## src/rtl/rx_deinterleaver_ctrl_wifi.sv

```systemverilog
// Symbol sequencer for the WIFI RX deinterleaver.
// Gates the serial demapper bit stream into the deinterleaver one OFDM symbol
// (N_CBPS coded bits) at a time. It stalls upstream while a symbol drains and
// counts symbols up to a frame length latched at start. It also flags frame
// completion, dropped bits (overrun) and a deinterleaver that never finishes
// draining (timeout_err).
module rx_deinterleaver_ctrl_wifi #(
  parameter int N_CBPS        = 96,
  parameter int SYM_W         = 10,
  parameter int DRAIN_TIMEOUT = 1024
) (
  input  logic             clk,
  input  logic             reset,
  input  logic             start,
  input  logic             abort,
  input  logic [SYM_W-1:0] num_symbols,
  input  logic             bit_valid_in,
  input  logic             bit_in,
  output logic             bit_ready,
  output logic             dil_enable,
  output logic             dil_valid_in,
  output logic             dil_data_in,
  input  logic             dil_finished,
  output logic             busy,
  output logic [SYM_W-1:0] sym_count,
  output logic             frame_done,
  output logic             overrun,
  output logic             timeout_err
);

  localparam int CNT_W  = (N_CBPS > 1) ? $clog2(N_CBPS) : 1;
  localparam int WAIT_W = (DRAIN_TIMEOUT > 1) ? $clog2(DRAIN_TIMEOUT) : 1;
  localparam logic [CNT_W-1:0]  LAST_BIT  = CNT_W'(N_CBPS - 1);
  localparam logic [WAIT_W-1:0] LAST_WAIT = WAIT_W'(DRAIN_TIMEOUT - 1);

  typedef enum logic [1:0] {
    IDLE  = 2'd0,
    LOAD  = 2'd1,
    DRAIN = 2'd2,
    DONE  = 2'd3
  } state_t;

  state_t            state;
  logic [CNT_W-1:0]  bit_cnt;
  logic [WAIT_W-1:0] wait_cnt;
  logic [SYM_W-1:0]  num_lat;
  logic [SYM_W-1:0]  sym_next;
  logic              accept;

  // A bit is taken only when we advertise ready; everything else is dropped.
  assign accept   = bit_valid_in & bit_ready;
  assign sym_next = sym_count + 1'b1;

  // Sequencer FSM; every output is a register that is written alongside the
  // state transition that implies it.
  always_ff @(posedge clk) begin
    if (reset) begin
      state        <= IDLE;
      bit_cnt      <= '0;
      wait_cnt     <= '0;
      num_lat      <= '0;
      sym_count    <= '0;
      bit_ready    <= 1'b0;
      dil_enable   <= 1'b0;
      dil_valid_in <= 1'b0;
      dil_data_in  <= 1'b0;
      busy         <= 1'b0;
      frame_done   <= 1'b0;
      overrun      <= 1'b0;
      timeout_err  <= 1'b0;
    end else if (abort) begin
      // Abort drops back to IDLE but keeps sym_count and sticky flags for inspection.
      state        <= IDLE;
      bit_cnt      <= '0;
      wait_cnt     <= '0;
      bit_ready    <= 1'b0;
      dil_enable   <= 1'b0;
      dil_valid_in <= 1'b0;
      busy         <= 1'b0;
      frame_done   <= 1'b0;
    end else begin
      dil_valid_in <= 1'b0;
      frame_done   <= 1'b0;
      case (state)
        IDLE: begin
          if (start) begin
            num_lat     <= num_symbols;
            sym_count   <= '0;
            overrun     <= 1'b0;
            timeout_err <= 1'b0;
            bit_cnt     <= '0;
            busy        <= 1'b1;
            if (num_symbols == '0) begin
              // Empty frame completes immediately without touching the deinterleaver.
              state      <= DONE;
              frame_done <= 1'b1;
            end else begin
              state      <= LOAD;
              bit_ready  <= 1'b1;
              dil_enable <= 1'b1;
            end
          end
        end
        LOAD: begin
          if (accept) begin
            dil_valid_in <= 1'b1;
            dil_data_in  <= bit_in;
            if (bit_cnt == LAST_BIT) begin
              bit_cnt   <= '0;
              wait_cnt  <= '0;
              state     <= DRAIN;
              bit_ready <= 1'b0;
            end else begin
              bit_cnt <= bit_cnt + 1'b1;
            end
          end
        end
        DRAIN: begin
          if (bit_valid_in) begin
            overrun <= 1'b1;
          end
          // A finish arriving on the last allowed cycle still counts as success.
          if (dil_finished) begin
            sym_count <= sym_next;
            wait_cnt  <= '0;
            if (sym_next == num_lat) begin
              state      <= DONE;
              dil_enable <= 1'b0;
              frame_done <= 1'b1;
            end else begin
              state     <= LOAD;
              bit_ready <= 1'b1;
            end
          end else if (wait_cnt == LAST_WAIT) begin
            timeout_err <= 1'b1;
            state       <= IDLE;
            dil_enable  <= 1'b0;
            busy        <= 1'b0;
            wait_cnt    <= '0;
          end else begin
            wait_cnt <= wait_cnt + 1'b1;
          end
        end
        DONE: begin
          if (bit_valid_in) begin
            overrun <= 1'b1;
          end
          state <= IDLE;
          busy  <= 1'b0;
        end
        default: begin
          state <= IDLE;
        end
      endcase
    end
  end

endmodule
```

## config.mk

```make
export PLATFORM = asap7
export DESIGN_NAME = rx_deinterleaver_ctrl_wifi
export DESIGN_NICKNAME = d
export VERILOG_FILES = /design/src/rtl/rx_deinterleaver_ctrl_wifi.sv
export SDC_FILE = /design/constraint.sdc
export NUM_CORES = 1
export LEC_CHECK = 0
export BUFFER_PORTS_ARGS = -buffer_cell BUFx2_ASAP7_75t_R
export CAP_MARGIN = 25
export CORE_AREA = 1 1 11.1 11.3
export CORNER = TC
export CTS_BUF_LIST = BUFx16f_ASAP7_75t_R
export DETAILED_ROUTE_END_ITERATION = 8
export DIE_AREA = 0 0 12.1 12.3
export GPL_ROUTABILITY_DRIVEN = 0
export GPL_TIMING_DRIVEN = 1
export PLACE_DENSITY = 0.69
export SLEW_MARGIN = 0
export SYNTH_ARGS = -nofsm -noshare
export SYNTH_HDL_FRONTEND = slang
export SYNTH_SLANG_ARGS = --single-unit
```

## constraint.sdc

```tcl
# times in ps, capacitances in fF
create_clock -name clk -period 380 [get_ports clk]
set_input_delay 76 -clock clk [delete_from_list [all_inputs] [get_ports clk]]
set_output_delay 76 -clock clk [all_outputs]
set_load 1 [all_outputs]
```

==> out/metrics.csv, run 1 <==
stage;metric;value;unit
run_status;run status;finished, final reports clean;
sta;Fmax achieved;2.948;GHz
grt;M4 Track Usage GR;2.180;%
setup_path;endpoint class of the critical path;flop;
setup_path;reg2reg end;wait_cnt[4];
synthesis;#FFs+latches synth;47;
floorplan;Starting Density;39.31;%
clock_network;PostCTS Resize Cnt;0;
setup_path;WP data required;410;ps
pwr;Power Dens Cells;7697;mW/mm^2
clock_network;Hold Buf Count CTS;0;
grt;vias in the first global route;2653;
clock_network;clock sink total;47;
layout;commonest non-fill, non-tap cell in the layout;DFFHQNx1;
sta;unrepaired setup endpoints after global routing;false;
synthesis;Unique masters post-synth;35;
synthesis;asr flop ratio synth;0;%
grt;largest net degree at the start of global routing;23;
clock_network;root buffer cell;BUFx16f;
grt;GRT M2 Usage;15.46;%
synthesis;Synth Instances;312;
grt;grt ovf;0;
floorplan;row count;37;
sta;final hold vios;0;
setup_path;Reg2Reg Depth;6;
setup_path;CP Class;flop to flop;
setup_path;crit path from;bit_cnt[1];
floorplan;chip width;12.10;um
floorplan;DIE HEIGHT;12.30;um
layout;share of cells above drive strength 1;36.89;%
synthesis;mean post-synth cell area;0.1264;um^2
routing;Vias/cell;6.656;
layout;final core occ;45.20;%
routing;First-pass DRT Iterations;4;
routing;antenna violation net count after detailed routing;0;
floorplan;full die area;148.8;um^2
setup_path;Worst Setup Start Kind;flop;
pwr;peak supply drop;3691;uV
clock_network;CTS tree;done;
sta;final setup violation count;0;
placement;Port Buffer Count;34;
clock_network;CTS clk-pin slew, worst paths;11;ps
grt;Top Usage Layer GRT;M2;
sta;minimum clock period after layout;339.2;ps
setup_path;R2R setup slack;41;ps
floorplan;I/O pins;35;
layout;register area;13.71;um^2
clock_network;post-CTS setup buffer count;0;
grt;gr usage total;6.475;%
clock_network;clock latency on the worst-skew pair;41;ps
clock_network;CTS max path bufs;2;
sta;clock skew;3.021;ps
sta;Final TNS setup;0;ps
synthesis;sequential area share after synthesis;34.75;%
clock_network;# H-tree levels;2;
layout;fillers;493;
hold_path;Min-Delay Path Class;flop to flop;
synthesis;Top FF cell, synth;DFFHQNx1;
grt;M3 Use GR;12.05;%
clock_network;TritonCTS Buffers;5;
routing;Initial DRC Count;84;
layout;area grow syn2layout;15.01;%
routing;routed len/inst;1.834;um
sta;fin crit share;89.26;%
layout;commonest cells after routing, fill and taps aside;DFFHQNx1 (47), INVx1 (40), BUFx2 (34);
grt;first-pass GRT wire length;1263;um
routing;detailed-route DRC error count;0;
layout;nets@finish;363;
synthesis;warnings from Yosys;1;
layout;number of diodes;0;
pwr;Pleak;0.04161;uW
sta;measured slew at the worst slew-check pin;100.9;ps
setup_path;critical path arrival;370;ps
synthesis;synthesized area;39.44;um^2
routing;DR vias;2802;
placement;dpl hpwl;593.5;um
setup_path;Worst Setup EP;wait_cnt[4];
layout;Multi-input gate area;22.95;um^2
run;max-cap check violation count;0;
routing;WL final;772;um
setup_path;Crit Path Max Fanout;11;
sta;Slew Limit Fails;0;
synthesis;Syn Nets;329;
floorplan;core area;100.3;um^2
setup_path;Reg-to-Reg Start;bit_cnt[1];
sta;Slew HR;68.48;%
==> synthesized netlist by cell type, drive strengths merged (2+ instances only) <==
library cell  number  area share, %
DFFHQN            47             35
NOR2               9            2.0
NAND2             22            4.9
OR2               11            2.5
OAI21             11            3.3
OA21              12            3.1
XOR2               7            2.8
OAI22              2           0.74
OA211             19            5.6
OR5                2           0.59
BUF               13            2.6
AND2               8            1.8
OR4               12            3.1
AOI22              2           0.74
AO22               2           0.74
AND4               5            1.3
AND3              19            4.2
INV               40            4.4
XNOR2             13            5.3
AND5               3           0.89
AO21              12            2.7
OR3               23            5.2
OA31               3            1.7
AOI21             11            3.3
==> flip-flops by register name, indices dropped and copies added, names as in the netlist <==
signal / flops
num_lat: 10
timeout_err: 1
dil_enable: 1
wait_cnt: 10
bit_ready: 1
dil_valid_in: 1
overrun: 1
sym_count: 10
bit_cnt: 7
dil_data_in: 1
frame_done: 1
state: 2
busy: 1
==> report_power, final <==
group	leakage [uW]	internal [uW]	total (uW)	switching [uW]
sequential	0.0104	153	157	4.14
combinational	0.0285	20.8	41.3	20.5
clock	0.00274	93.3	151	57.8
==> worst min-delay path by stage <==
| stage | startpoint | to | slack (ps) | cells after the start |
|---|---|---|---|---|
| global placement | wait_cnt[6] | wait_cnt[6] | 60 | 1 |
| finish | wait_cnt[6] | wait_cnt[6] | 60 | 1 |
| CTS | wait_cnt[6] | wait_cnt[6] | 61 | 1 |
| floorplan | wait_cnt[6] | wait_cnt[6] | 57 | 1 |
| detailed placement | wait_cnt[6] | wait_cnt[6] | 60 | 1 |
| global route | wait_cnt[6] | wait_cnt[6] | 63 | 1 |
==> metal layers <==
metal	wire length, um	vias up
M7	0	-
M6	0	0
M5	20	0
M4	74	17
M3	352	143
M2	324	1492
M1	-	1150
==> area by class of cell <==
| type | count | share of cell area (%) |
|---|---|---|
| clock buffers | 5 | 3.536 |
| clock inverters | 3 | 0.4179 |
| inverters | 40 | 3.857 |
| multi-input cells | 212 | 50.59 |
| flip-flops and latches | 47 | 30.22 |
| well taps | 74 | 4.757 |
| repair buffers | 40 | 6.622 |
==> metrics by stage <==
| stage | cells | power, uW | setup WS, ps | hold slack [ps] | instance area [um^2] |
|---|---|---|---|---|---|
| detailed placement | 413 | 201.8 | 35.29 | 59.69 | 43.57 |
| global placement | 413 | 201.5 | 41.70 | 59.99 | 43.57 |
| global route | 421 | 357.2 | 30.19 | 62.82 | 45.36 |
| CTS | 421 | 351.3 | 41.02 | 60.75 | 45.36 |
| floorplan | 312 | 192.8 | 45.84 | 56.81 | 39.44 |
| finish | 421 | 349.1 | 40.83 | 60.01 | 45.36 |
==> worst max-delay path, cell delays in order (launching register included) <==
cell      delay, ps
DFFHQNx1         62
OR4x1            51
OR4x1            47
OA22x2           46
OR5x1            63
XOR2x2           39
AND2x2           19
==> cells by family after synthesis <==
family          after synthesis  share of synthesized area (%)
compound gates               77                          23.11
xor+xnor                     20                          8.170
buf+inv                      53                          7.061
flops                        47                          34.75
simple gates                115                          26.91
Note: power is estimated with default switching activity, not from simulation.
==> run 2: changes to the inputs <==
CORE_AREA = 1 1 9.5 9.7   (was 1 1 11.1 11.3)
DIE_AREA = 0 0 10.5 10.7   (was 0 0 12.1 12.3)
PLACE_DENSITY = 0.88   (was 0.69)
==> out/metrics.csv, run 2 (synthesis gave the netlist of run 1 again) <==
stage;metric;value;unit;change
sta;measured slew at the worst slew-check pin;95.26;ps;-5.597 ps
layout;area grow syn2layout;14.23;%;
grt;gr usage total;8.212;%;+1.7 points
clock_network;Hold Buf Count CTS;0;;unchanged
floorplan;I/O pins;35;;unchanged
grt;largest net degree at the start of global routing;23;;unchanged
pwr;Power Dens Cells;7795;mW/mm^2;+1.3%
floorplan;DIE HEIGHT;10.70;um;-13%
setup_path;R2R setup slack;40;ps;about the same
setup_path;Critical-path top delay cell;DFFHQNx1;;
sta;final hold vios;0;;unchanged
sta;Slew Limit Fails;0;;unchanged
clock_network;CTS max path bufs;2;;unchanged
layout;commonest cells after routing, fill and taps aside;DFFHQNx1 (47), INVx1 (40), BUFx2 (34);;
grt;first-pass GRT wire length;1218;um;-3.6%
sta;final setup violation count;0;;unchanged
clock_network;CTS clk-pin slew, worst paths;13;ps;about the same
setup_path;Reg-to-Reg Start;bit_cnt[1];;
setup_path;Worst Setup Start Kind;flop;;
routing;WL final;727;um;-5.8%
setup_path;CP Class;flop to flop;;
sta;clock skew;2.764;ps;-0.2562 ps
floorplan;core area;70.51;um^2;-30%
clock_network;# H-tree levels;2;;unchanged
grt;grt ovf;0;;unchanged
hold_path;worst hold path startpoint;wait_cnt[6];;
routing;detailed-route DRC error count;0;;unchanged
floorplan;chip width;10.50;um;-13%
grt;vias in the first global route;2728;;+2.8%
floorplan;row count;31;;-16%
setup_path;reg2reg end;wait_cnt[4];;
sta;Slew HR;70.23;%;+1.7 points
setup_path;worst path cell trace;OR4x1 -> OR4x1 -> OA22x2 -> OR5x1 -> XOR2x2 -> AND2x2;;
setup_path;critical path arrival;370;ps;about the same
routing;DR vias;2839;;+1.3%
layout;share of cells above drive strength 1;36.89;%;unchanged
sta;Final TNS setup;0;ps;unchanged
run;max-cap check violation count;0;;unchanged
sta;minimum clock period after layout;339.8;ps;+0.5941 ps
routing;routed len/inst;1.778;um;-3.1%
setup_path;max incr delay on CP;63;ps;about the same
placement;Port Buffer Count;34;;unchanged
hold_path;Min-Delay Path Class;flop to flop;;
run_status;run status;finished, final reports clean;;
layout;number of diodes;0;;unchanged
routing;antenna violation net count after detailed routing;0;;unchanged
clock_network;clock sink total;47;;unchanged
routing;Vias/cell;6.941;;+4.3%
pwr;peak supply drop;3084;uV;-16%
layout;biggest regs;num_lat (10), sym_count (10), wait_cnt (10);;
clock_network;root buffer cell;BUFx16f;;
routing;Initial DRC Count;77;;-8.3%
pwr;Power, Total;351.2;uW;+0.59%
setup_path;WP data required;411;ps;about the same
floorplan;Starting Density;55.93;%;+17 points
clock_network;PostCTS Resize Cnt;0;;unchanged
clock_network;TritonCTS Buffers;5;;unchanged
hold_path;worst hold path depth;1;;unchanged
sta;Fmax achieved;2.943;GHz;-0.17%
sta;unrepaired setup endpoints after global routing;false;;
hold_path;Worst Hold End;wait_cnt[6];;
clock_network;CTS tree;done;;
layout;nets@finish;363;;unchanged
layout;final core occ;63.90;%;+19 points
floorplan;full die area;112.4;um^2;-25%
clock_network;post-CTS setup buffer count;0;;unchanged
setup_path;Reg2Reg Depth;6;;unchanged
setup_path;Crit Path Max Fanout;11;;unchanged
setup_path;crit-path most repeated cell;OR4x1;;
layout;commonest non-fill, non-tap cell in the layout;DFFHQNx1;;
placement;dpl hpwl;562.2;um;-5.3%
layout;design area;45.05;um^2;-0.68%
setup_path;endpoint class of the critical path;flop;;
pwr;Pleak;0.04169;uW;+0.18%
sta;fin crit share;89.41;%;+0.16 points
clock_network;clock latency on the worst-skew pair;41;ps;about the same
placement;area post-placement;43.22;um^2;-0.80%
routing;First-pass DRT Iterations;3;;-1
==> run 2: cell types whose count changed in the layout (fill, tap and decap cells not counted) <==
cell,before,now
INVx2,2,1
INVx5,0,1
==> run 2: critical path, delay by kind of cell, from the launching register on <==
family	cells	cell delay [ps]
AND/OR/NAND/NOR	4	180
flip-flops	1	63
AO/OA/AOI/OAI	1	46
XOR/XNOR	1	39
==> run 2: final cells by class <==
type	count	area, um^2
Tap cell	62	1.808
Inverter	40	1.750
Multi-Input combinational cell	212	22.95
Timing Repair Buffer	40	3.003
Clock inverter	3	0.2333
Fill cell	365	25.46
Sequential cell	47	13.71
Clock buffer	5	1.604
==> run 2: worst max-delay path by stage <==
stage                     cells past startpoint  slack, ps          end          from
after floorplan                               7         46     state[1]  sym_count[1]
after global placement                        7         42  wait_cnt[4]  bit_valid_in
after detailed placement                      7         34  wait_cnt[4]  bit_valid_in
after CTS                                     6         41  wait_cnt[4]    bit_cnt[1]
after global routing                          6         33  wait_cnt[4]    bit_cnt[1]
final                                         6         40  wait_cnt[4]    bit_cnt[1]
==> run 2: report_power, final <==
group / internal, uW / switching, uW
Combinational: 20.8 / 20.5
Clock: 94.3 / 59.1
Sequential: 153 / 3.86
==> run 2: metal layers <==
layer	track usage [%]	vias to the layer above	wire (um)
M3	16.87	145	366
M7	0	-	0
M1	-	1149	-
M2	18.61	1522	274
M4	2.452	21	68
M5	1.759	2	17
M6	0	0	0
==> run 2: metrics by stage <==
step	hold WS [ps]	setup slack, ps	std cells
after floorplan	56.81	45.84	312
after global placement	60.21	42.43	401
after detailed placement	60.81	33.79	401
after CTS	61.02	40.68	409
after global routing	63.94	32.51	409
final	61.31	40.23	409
==> run 3: changes to the inputs <==
PLACE_DENSITY = 0.78   (was 0.88)
==> out/metrics.csv, run 3 (synthesis gave the netlist of run 1 again) <==
stage;metric;value;unit;change
run_status;run status;finished, final reports clean;;
pwr;clock power share;43.9;%;+0.2 points
floorplan;row count;31;;unchanged
setup_path;max incr delay on CP;63;ps;about the same
sta;unrepaired setup endpoints after global routing;false;;
grt;gr usage total;8.254;%;+0.042 points
floorplan;I/O pins;35;;unchanged
setup_path;CP Class;flop to flop;;
grt;first-pass GRT wire length;1203;um;-1.2%
routing;Initial DRC Count;44;;-43%
sta;minimum clock period after layout;341.0;ps;+1.218 ps
clock_network;clock latency on the worst-skew pair;41;ps;about the same
clock_network;Hold Buf Count CTS;0;;unchanged
routing;DR vias;2824;;-0.53%
clock_network;CTS max path bufs;2;;unchanged
floorplan;chip width;10.50;um;unchanged
sta;final worst slack;39.01;ps;-1.218 ps
sta;Slew Limit Fails;0;;unchanged
clock_network;clock sink total;47;;unchanged
hold_path;worst hold path depth;1;;unchanged
setup_path;reg2reg end;wait_cnt[4];;
clock_network;root buffer cell;BUFx16f;;
setup_path;Worst Setup Start Kind;flop;;
sta;Fmax achieved;2.933;GHz;-0.36%
floorplan;Starting Density;55.93;%;unchanged
setup_path;critical path arrival;370;ps;about the same
sta;Slew HR;69.67;%;-0.56 points
routing;M2 Wirelength;282;um;+2.9%
hold_path;worst hold path startpoint;wait_cnt[6];;
grt;grt ovf;0;;unchanged
routing;antenna violation net count after detailed routing;0;;unchanged
routing;M3 wire length;354;um;-3.3%
sta;fin crit share;89.73;%;+0.32 points
setup_path;worst path cell trace;OR4x1 -> OR4x1 -> OA22x2 -> OR5x1 -> XOR2x2 -> AND2x2;;
routing;detailed-route DRC error count;0;;unchanged
floorplan;DIE HEIGHT;10.70;um;unchanged
setup_path;Crit Path Max Fanout;11;;unchanged
setup_path;Worst Path Buf+Inv;0;;unchanged
pwr;Int Pwr;267.6;uW;about the same
pwr;peak supply drop;2535;uV;-18%
setup_path;Reg2Reg Depth;6;;unchanged
setup_path;WP data required;409;ps;about the same
clock_network;PostCTS Resize Cnt;0;;unchanged
routing;WL final;726;um;-0.14%
pwr;part of the power in registers;44.4;%;about the same
grt;vias in the first global route;2686;;-1.5%
sta;Final TNS setup;0;ps;unchanged
hold_path;Worst Hold End;wait_cnt[6];;
clock_network;CTS clk-pin slew, worst paths;13;ps;about the same
routing;Vias/cell;6.905;;-0.53%
sta;clock skew;2.699;ps;-0.06514 ps
placement;worst slack, placed;37.15;ps;+3.365 ps
run;max-cap check violation count;0;;unchanged
routing;routed len/inst;1.775;um;-0.14%
layout;number of diodes;0;;unchanged
setup_path;endpoint class of the critical path;flop;;
sta;final setup violation count;0;;unchanged
pwr;Pleak;0.04169;uW;unchanged
routing;M4 wire length;64;um;-5.9%
layout;biggest regs;num_lat (10), sym_count (10), wait_cnt (10);;
clock_network;CTS tree;done;;
setup_path;Critical-path top delay cell;OR5x1;;
layout;share of cells above drive strength 1;36.89;%;unchanged
layout;commonest non-fill, non-tap cell in the layout;DFFHQNx1;;
sta;measured slew at the worst slew-check pin;97.04;ps;+1.786 ps
floorplan;full die area;112.4;um^2;unchanged
placement;dpl hpwl;557;um;-0.92%
routing;DR top layer;M5;;
clock_network;post-CTS setup buffer count;0;;unchanged
pwr;Power Dens Cells;7816;mW/mm^2;+0.26%
routing;First-pass DRT Iterations;2;;-1
setup_path;Reg-to-Reg Start;bit_cnt[1];;
placement;Port Buffer Count;34;;unchanged
clock_network;# H-tree levels;2;;unchanged
setup_path;Top delay family on crit path;simple AND/OR/NAND/NOR gates;;
hold_path;Min-Delay Path Class;flop to flop;;
pwr;Switching Fraction;23.99;%;+0.23 points
pwr;Sw Pwr;84.49;uW;+1.2%
pwr;Comb pwr share;11.7;%;about the same
layout;nets@finish;363;;unchanged
setup_path;R2R setup slack;39;ps;about the same
grt;largest net degree at the start of global routing;18;;-22%
setup_path;crit-path most repeated cell;OR4x1;;
floorplan;core area;70.51;um^2;unchanged
clock_network;TritonCTS Buffers;5;;unchanged
sta;final hold vios;0;;unchanged
layout;area grow syn2layout;14.23;%;unchanged
layout;commonest cells after routing, fill and taps aside;DFFHQNx1 (47), INVx1 (40), BUFx2 (34);;
## run 3: cell counts in the layout (fill, tap and decap cells not counted)
Identical to the previous run, type by type.
## run 3: routing by layer
metal,GRT usage (%),up-vias
M3,16.76,154
M6,0,0
M4,2.524,28
M7,0,-
M2,18.22,1493
M1,-,1149
M5,2.524,0
## run 3: area by class of cell
type / instances / area (um^2)
Sequential cell: 47 / 13.71
Clock buffer: 5 / 1.604
Fill cell: 368 / 25.46
Multi-Input combinational cell: 212 / 22.95
Tap cell: 62 / 1.808
Timing Repair Buffer: 40 / 3.003
Clock inverter: 3 / 0.2333
Inverter: 40 / 1.750
## run 3: power groups by stage
stage / Clock (uW) / Sequential (uW) / Combinational (uW)
after global placement: 0 / 160 / 40.7
final: 154 / 156 / 41.2
after CTS: 155 / 157 / 41.2
after global routing: 160 / 157 / 43.2
after floorplan: 0 / 159 / 33.3
after detailed placement: 0 / 160 / 40.9
## run 3: how the worst max path moves through the flow
stage,from,endpoint,slack [ps],cells past startpoint
3_3_place_gp,bit_valid_in,wait_cnt[4],42,7
5_1_grt,bit_cnt[1],wait_cnt[4],31,6
4_1_cts,bit_cnt[1],wait_cnt[4],42,6
2_1_floorplan,sym_count[1],state[1],46,7
3_5_place_dp,bit_valid_in,wait_cnt[4],37,7
6_report,bit_cnt[1],wait_cnt[4],39,6
## run 3: metrics by stage
step / util, % / cells / instance area, um^2 / power (uW) / hold WS (ps)
after CTS: 63.90 / 409 / 45.05 / 353.1 / 61.53
after global placement: 61.29 / 401 / 43.22 / 201.1 / 60.71
after global routing: 63.90 / 409 / 45.05 / 359.4 / 64.34
after detailed placement: 61.29 / 401 / 43.22 / 201.3 / 61.22
final: 63.90 / 409 / 45.05 / 352.1 / 61.88
after floorplan: - / 312 / 39.44 / 192.8 / 56.81
## run 3: worst register-to-register path: stages, from the launching register on
cell,delay [ps]
DFFHQNx1,62
OR4x1,51
OR4x1,48
OA22x2,46
OR5x1,65
XOR2x2,39
AND2x2,19
